File: config.mk
export PLATFORM = asap7
export DESIGN_NAME = clk_div_any
export DESIGN_NICKNAME = d
export VERILOG_FILES = /design/src/rtl/clk_div_any.sv
export SDC_FILE = /design/constraint.sdc
export NUM_CORES = 1
export LEC_CHECK = 0
export BUFFER_PORTS_ARGS = -buffer_cell BUFx2_ASAP7_75t_R
export CORE_AREA = 1 1 10.3 10.5
export CORNER = TC
export DETAILED_ROUTE_END_ITERATION = 8
export DIE_AREA = 0 0 11.3 11.5
export PLACE_DENSITY_LB_ADDON = 0.12
export RECOVER_POWER = 50
export SLEW_MARGIN = 20
export SYNTH_ARGS = -nofsm -noshare
export SYNTH_HDL_FRONTEND = slang
export SYNTH_SLANG_ARGS = --single-unit
File: constraint.sdc
# times in ps, capacitances in fF
create_clock -name clk -period 710 [get_ports clk]
set_input_delay 142 -clock clk [delete_from_list [all_inputs] [get_ports clk]]
set_output_delay 142 -clock clk [all_outputs]
set_load 10 [all_outputs]
File: src/rtl/clk_div_any.sv
// Programmable 50%-duty clock divider, any N in [1, 2^WIDTH-1].
// N reloads glitch-free at period boundaries via a load handshake.
module clk_div_any #(
  parameter int WIDTH   = 8,
  parameter int RESET_N = 2
) (
  input  logic             clk,
  input  logic             reset,
  input  logic             enable,
  input  logic [WIDTH-1:0] n_in,
  input  logic             n_load,
  output logic             clk_out,
  output logic             tick,
  output logic [WIDTH-1:0] n_active,
  output logic             busy,
  output logic             n_err
);

  localparam logic [WIDTH-1:0] RST_N = WIDTH'(RESET_N);

  logic [WIDTH-1:0] cnt_q, cnt_d;
  logic [WIDTH-1:0] nact_q, nact_d;
  logic [WIDTH-1:0] pend_q, pend_d;
  logic             p_q, p_d;
  logic             q_q;
  logic             run_q, run_d;
  logic             tick_q, tick_d;
  logic             busy_q, busy_d;
  logic             err_q, err_d;
  logic             load_ok, wrap, apply;
  logic [WIDTH:0]   half;

  always_comb begin
    load_ok = n_load && (n_in != '0);
    wrap    = (cnt_q == nact_q - 1'b1);
    // disabled: pending N applies at once, no boundary needed
    apply   = busy_q && (!enable || (run_q && wrap));
    nact_d  = apply ? pend_q : nact_q;
    pend_d  = load_ok ? n_in : pend_q;
    busy_d  = load_ok || (busy_q && !apply);
    err_d   = n_load && (n_in == '0);
    run_d   = enable;
    cnt_d   = cnt_q + 1'b1;
    if (!enable || !run_q || wrap) begin
      cnt_d = '0;
    end
    half    = ({1'b0, nact_d} + (WIDTH+1)'(1)) >> 1;
    p_d     = enable && ({1'b0, cnt_d} < half);
    tick_d  = enable && (cnt_d == '0);
  end

  always_ff @(posedge clk or posedge reset) begin
    if (reset) begin
      cnt_q  <= '0;
      nact_q <= RST_N;
      pend_q <= '0;
      p_q    <= 1'b0;
      run_q  <= 1'b0;
      tick_q <= 1'b0;
      busy_q <= 1'b0;
      err_q  <= 1'b0;
    end else begin
      cnt_q  <= cnt_d;
      nact_q <= nact_d;
      pend_q <= pend_d;
      p_q    <= p_d;
      run_q  <= run_d;
      tick_q <= tick_d;
      busy_q <= busy_d;
      err_q  <= err_d;
    end
  end

  // half-cycle delayed copy gives odd-N 50% duty
  always_ff @(negedge clk or posedge reset) begin
    if (reset) begin
      q_q <= 1'b0;
    end else begin
      q_q <= p_q;
    end
  end

  always_comb begin
    if (nact_q == WIDTH'(1)) begin
      clk_out = clk & enable;
    end else if (nact_q[0]) begin
      clk_out = p_q & q_q;
    end else begin
      clk_out = p_q;
    end
  end

  assign tick     = tick_q & enable;
  assign n_active = nact_q;
  assign busy     = busy_q;
  assign n_err    = err_q;

endmodule
==> results of run 1 <==
-- path summary, 6_finish.rpt --
path | start | endpoint | slack [ps] | depth (start not counted)
setup reg to reg | n_active[1] | p_q | 134 | 12
hold reg to reg | pend_q[3] | pend_q[3] | 70 | 2
min in group asynchronous | reset | tick_q | 125 | 3
max in group asynchronous | reset | q_q | 274 | 2
hold / removal | pend_q[3] | pend_q[3] | 70 | 2
setup / recovery | q_q | clk_out | 8 | 3
-- power by group --
part           total, mW  internal [mW]  switching [mW]
clock network     0.0448         0.0242          0.0206
registers         0.0498         0.0433         0.00650
logic             0.0534         0.0227          0.0307
-- registers in the layout (all words and copies together), names as in the netlist --
signal,count
cnt_q,8
q_q,1
pend_q,8
run_q,1
n_err,1
p_q,1
tick_q,1
n_active,8
busy,1
-- final cells by class --
cell class	count	area, um2
Fill cell	491	46.1
Multi-Input combinational cell	170	19.6
Sequential cell	30	11.4
Tap cell	68	1.98
Timing Repair Buffer	23	1.68
Inverter	34	1.55
Tie cell	30	1.31
Clock buffer	11	1.14
Clock inverter	2	0.0875
-- cell families after synthesis --
group                      share of synthesized area (%)
AOI/OAI and AO/OA                                   23.4
xor gates and xnor gates                            9.17
DFF                                                 34.1
other                                              0.131
and+or+nand+nor                                     25.7
adders and majority gates                          0.393
buffers and inverters                               7.21
-- cell usage after synthesis (all sizes together) --
| library cell | instances |
|---|---|
| INV | 36 |
| DFFASRHQN | 30 |
| OA21 | 17 |
| NAND2 | 15 |
| OR3 | 15 |
| AND2 | 12 |
| XOR2 | 11 |
| AO21 | 9 |
| AND4 | 8 |
| BUF | 8 |
| OR2 | 8 |
| XNOR2 | 8 |
| AND3 | 7 |
| NOR2 | 7 |
| OA211 | 7 |
| AO221 | 6 |
| OAI21 | 5 |
| OR4 | 5 |
| OR5 | 5 |
| AO211 | 4 |
| OA33 | 4 |
| AOI211 | 3 |
| AOI21 | 3 |
| NAND3 | 3 |
| AO32 | 2 |
| NOR3 | 2 |
| AND5 | 1 |
| AO22 | 1 |
| AO31 | 1 |
| MAJ | 1 |
| TIEHI | 1 |
-- layer usage --
metal	GRT usage, %	vias to the layer above	part of all wire (%)
M7	0	-	0
M6	0	0	0
M5	2.28	0	2.3
M4	2.43	18	5.7
M3	13.6	75	50
M2	15.7	1383	42
M1	-	943	-
-- worst reg2reg max path: cells and delay by family, from the launching register on --
family                 cells  stage delay, ps
buffers and inverters      1              12
XOR/XNOR                   1              26
flip-flops                 1              98
AO/OA/AOI/OAI              6             281
AND/OR/NAND/NOR            4             141
-- what timing repair did --
item	4_1_cts	5_1_grt
setup endpoints to repair	2	2
resized for setup	1	2
pin swaps	0	0
==> flow_summary_export.csv, run 1 <==
group,metric,value,unit
timing,setup_violations,0,
grt,overflow,0,
clock_network,postCtsSetupRepairBufs,0,
setup_path,required,568,ps
pwr,power_leakage,26.5,nW
synthesis,netlist-cell-type-count,39,
setup_path,setup.worst_path.end_class,"output port",
die,core-area,84.8,um2
final_layout,drive_gt1_share,37.0,%
timing,unrepaired_setup_endpoints_after_global_routing,"true",
grt,vias_in_the_first_global_route,2282,
die,fp.dieH,11.5,um
final_layout,area.growth.synth_to_final,15.9,%
timing,finalHoldWorstSlack,70.1,ps
grt,grt_usage,6.93,%
placement,io_buffers,23,
die,row_count,34,
placement,dp_hpwl,532,um
grt,grt_max_degree,30,
setup_path,timing.critical_path.slowest_stage_cell,"DFFASRHQNx1_ASAP7_75t_R",
placement,globalplace.congestion,0.580,
clock_network,cts_tree,"built",
timing,report.final.slew_viol_count,0,
synthesis,synth_largest_type_area_fraction,34.1,%
synthesis,synth-seq-cells,30,
route,wirelength_m2,289,um
timing,final_critical_path_setup_slack,7.63,ps
setup_path,critical_path.max_fanout,1,
final_layout,final_nets,312,
final_layout,final_non_filler_cells,368,
die,initial_core_util,39.4,%
placement,place_area,37.6,um2
synthesis,yosysSeqAreaShare,34.1,%
placement,pre_cts_ws,81.1,ps
setup_path,path_class,"reg -> out",
final_layout,finish.utilization,45.6,%
timing,slew_headroom,59.2,%
pwr,p_per_area,3830,nW/um2
route,detail-route-antenna-nets,0,
route,first_iter_violations,96,
status,status,"finished clean",
route,drc_errors,0,
synthesis,ys_top_cells_by_area,"DFFASRHQNx1_ASAP7_75t_R 34%, XOR2x2_ASAP7_75t_R 5.3%, OA21x2_ASAP7_75t_R 5.2%",
grt,grt_first_pass_wirelength,1110,um
timing,timing_worst_slew_pin_value,130,ps
die,floorplan.io_pins,24,
route,m4WireLength,39,um
clock_network,clk_pin_slew,30,ps
synthesis,syn-cell-area,33.4,um2
die,die_area,130,um2
timing,hold_violations,0,
final_layout,layout.cell_area.non_filler,38.7,um2
final_layout,layout.cells.most_common_list,"34 x INVx1_ASAP7_75t_R, 31 x BUFx2_ASAP7_75t_R, 30 x DFFASRHQNx1_ASAP7_75t_R, 30 x TIEHIx1_ASAP7_75t_R, 17 x OA21x2_ASAP7_75t_R",
pwr,worst_voltage_drop_across_the_vdd_grid,0.000890,V
synthesis,ys_warn_count,1,
setup_path,crit_path_max_incr_delay,54,ps
setup_path,cp.buffers_inverters,1,
final_layout,n_antenna_cell,0,
setup_path,critical_path.startpoint_type,"flop",
timing,fin_setup_tns,0,ps
final_layout,layout.cells.most_common,"INVx1_ASAP7_75t_R",
clock_network,post_cts_hold_buffer_count,0,
timing,final.setup_skew,11.8,ps
route,route.m3.wl,342,um
placement,post-place-cells,358,
synthesis,post_synthesis_area_per_instance,0.136,um2
synthesis,synth_top_area_cell,"DFFASRHQNx1_ASAP7_75t_R",
die,die_width,11.3,um
pwr,total_power,0.148,mW
route,detail_route.vias_per_cell,6.57,
route,route.final.wire_length,688,um
route,dr.pass1.iters,3,
setup_path,crit_path_cell_trace,"AO221x1 > NAND2x1 > BUFx6f",
route,route.vias.total,2419,
route,avgRoutedWirePerCell,1.87,um
setup_path,worst_ep_arrival_time,560,ps
clock_network,clk-insertion-delay-late,73,ps
synthesis,cells_after_synthesis,245,
min_path,hp-class,"reg -> reg",
flow_run,cap_violations,0,
setup_path,critical-path-top-delay-family,"flip-flops",
Note: power is estimated with default switching activity, not from simulation.
==> run 2, diff against run 1 <==
- clock period: 710 -> 620 ps (I/O delays scaled with it)
==> run 2 against run 1 <==
Against the previous run:
- the flow now finishes with violations (setup timing)
- sequential share of layout area down 0.066 points
- first-iteration DRC count down 63%
- worst setup slack worse by 28 ps
==> flow_summary_export.csv, run 2 (synthesis gave the netlist of run 1 again) <==
group,metric,value,unit
setup_path,worst_ep_arrival_time,516,ps
min_path,hp-class,"in -> reg",
route,route.vias.total,2346,
route,dr.pass1.iters,4,
pwr,total_power,0.170,mW
pwr,power_leakage,26.6,nW
setup_path,crit_path_max_incr_delay,53,ps
placement,post-place-cells,359,
pwr,power_internal,0.104,mW
pwr,switching_power,0.0661,mW
final_layout,multiInputGateArea,19.6,um2
final_layout,final_nets,313,
setup_path,setup.worst_path.end_class,"output port",
route,drc_errors,0,
placement,place_area,37.7,um2
pwr,combPwrFrac,36.1,%
setup_path,required,496,ps
route,first_iter_violations,36,
placement,dp_hpwl,541,um
pwr,clock_power_share,30.2,%
final_layout,finish.utilization,45.7,%
final_layout,register_area,11.4,um2
route,avgRoutedWirePerCell,1.86,um
setup_path,cp.buffers_inverters,1,
final_layout,layout.cell_area.non_filler,38.8,um2
grt,vias_in_the_first_global_route,2286,
final_layout,final.fill_count,512,
placement,globalplace.congestion,0.565,
route,detail_route.vias_per_cell,6.36,
grt,grt_max_degree,30,
final_layout,layout.cells.most_common,"INVx1_ASAP7_75t_R",
final_layout,n_antenna_cell,0,
final_layout,area.growth.synth_to_final,16.1,%
clock_network,clk-insertion-delay-late,74,ps
setup_path,timing.critical_path.slowest_stage_cell,"DFFASRHQNx1_ASAP7_75t_R",
pwr,p_per_area,4380,nW/um2
timing,final_critical_path_setup_slack,-19.9,ps
timing,unrepaired_setup_endpoints_after_global_routing,"true",
clock_network,postCtsSetupRepairBufs,0,
grt,grt_first_pass_wirelength,1110,um
clock_network,clk_pin_slew,28,ps
grt,grt_usage,6.96,%
final_layout,drive_gt1_share,37.2,%
flow_run,cap_violations,0,
final_layout,final_non_filler_cells,369,
status,status,"finished, violations left",
placement,pre_cts_ws,54.2,ps
die,row_count,34,
die,die_width,11.3,um
placement,io_buffers,23,
clock_network,post_cts_hold_buffer_count,0,
die,core-area,84.8,um2
die,floorplan.io_pins,24,
timing,report.final.slew_viol_count,0,
grt,overflow,0,
setup_path,path_class,"reg -> out",
route,detail-route-antenna-nets,0,
route,route.final.wire_length,685,um
timing,fin_setup_tns,-19.9,ps
final_layout,layout.cells.most_common_list,"34 x INVx1_ASAP7_75t_R, 31 x BUFx2_ASAP7_75t_R, 30 x DFFASRHQNx1_ASAP7_75t_R, 30 x TIEHIx1_ASAP7_75t_R, 17 x OA21x2_ASAP7_75t_R",
setup_path,critical_path.max_fanout,1,
pwr,p_sw_share,38.9,%
timing,timing_worst_slew_pin_value,127,ps
pwr,power.sequential.fraction,33.7,%
die,initial_core_util,39.4,%
timing,finalHoldWorstSlack,66.9,ps
timing,slew_headroom,60.3,%
clock_network,cts_tree,"built",
pwr,worst_voltage_drop_across_the_vdd_grid,0.000933,V
setup_path,critical-path-top-delay-family,"flip-flops",
die,fp.dieH,11.5,um
die,die_area,130,um2
timing,setup_violations,2,
setup_path,critical_path.startpoint_type,"flop",
timing,hold_violations,0,
status,failing_checks,"setup timing",
setup_path,crit_path_cell_trace,"AO221x1 > NAND2x1 > BUFx6f",
timing,final.setup_skew,11.7,ps
## run 2: cell types whose count changed in the layout (fill, tap and decap cells not counted), sizes merged
cell  previous run  this run
BUF             34        35
## run 2: cell type report
class | instances | share of cell area, %
tie cells | 30 | 3.38
clock inverters | 2 | 0.226
multi-input cells | 170 | 50.5
well taps | 68 | 5.11
repair buffers | 24 | 4.55
inverters | 34 | 3.99
clock buffers | 11 | 2.93
flip-flops and latches | 30 | 29.3
## run 2: timing repair
item / CTS / global route
cloned: 0 / 0
gates resized for setup: 3 / 0
setup endpoints to repair: 2 / 2
hold endpoints to repair: 0 / 0
## run 2: per-layer routing
layer / global-route usage, % / part of all wire [%] / routed length, um
M7: 0 / 0 / 0
M6: 0 / 0 / 0
M5: 2.56 / 2.5 / 17
M4: 2.59 / 4.8 / 33
M3: 13.7 / 51 / 348
M2: 15.3 / 42 / 285
## run 2: path summary, 6_finish.rpt
| path | start | end | slack [ps] | cells after the start |
|---|---|---|---|---|
| hold reg to reg | pend_q[7] | pend_q[7] | 70 | 2 |
| hold / removal | enable | run_q | 67 | 1 |
| setup reg to reg | n_active[1] | p_q | 75 | 11 |
| min in group asynchronous | reset | n_active[7] | 103 | 3 |
| setup / recovery | q_q | clk_out | -20 | 3 |
| max in group asynchronous | reset | q_q | 249 | 2 |
## run 2: worst register-to-register path, stage delays in order (launching register included)
cell	delay (ps)
DFFASRHQNx1_ASAP7_75t_R	99
AND4x2_ASAP7_75t_R	60
XNOR2x1_ASAP7_75t_R	25
AOI211x1_ASAP7_75t_R	34
AOI211x1_ASAP7_75t_R	56
AO221x1_ASAP7_75t_R	52
NAND2x1_ASAP7_75t_R	25
OR5x1_ASAP7_75t_R	57
OA21x2_ASAP7_75t_R	25
OR4x1_ASAP7_75t_R	37
OR3x1_ASAP7_75t_R	38
NAND3x2_ASAP7_75t_R	18
## run 2: power by group through the flow
stage,Combinational (mW),Clock [mW],Sequential [mW]
floorplan,0.0559,0.00237,0.0555
global placement,0.0612,0.00278,0.0586
detailed placement,0.0615,0.00278,0.0586
CTS,0.0616,0.0526,0.0572
global route,0.0640,0.0546,0.0577
finish,0.0612,0.0513,0.0571
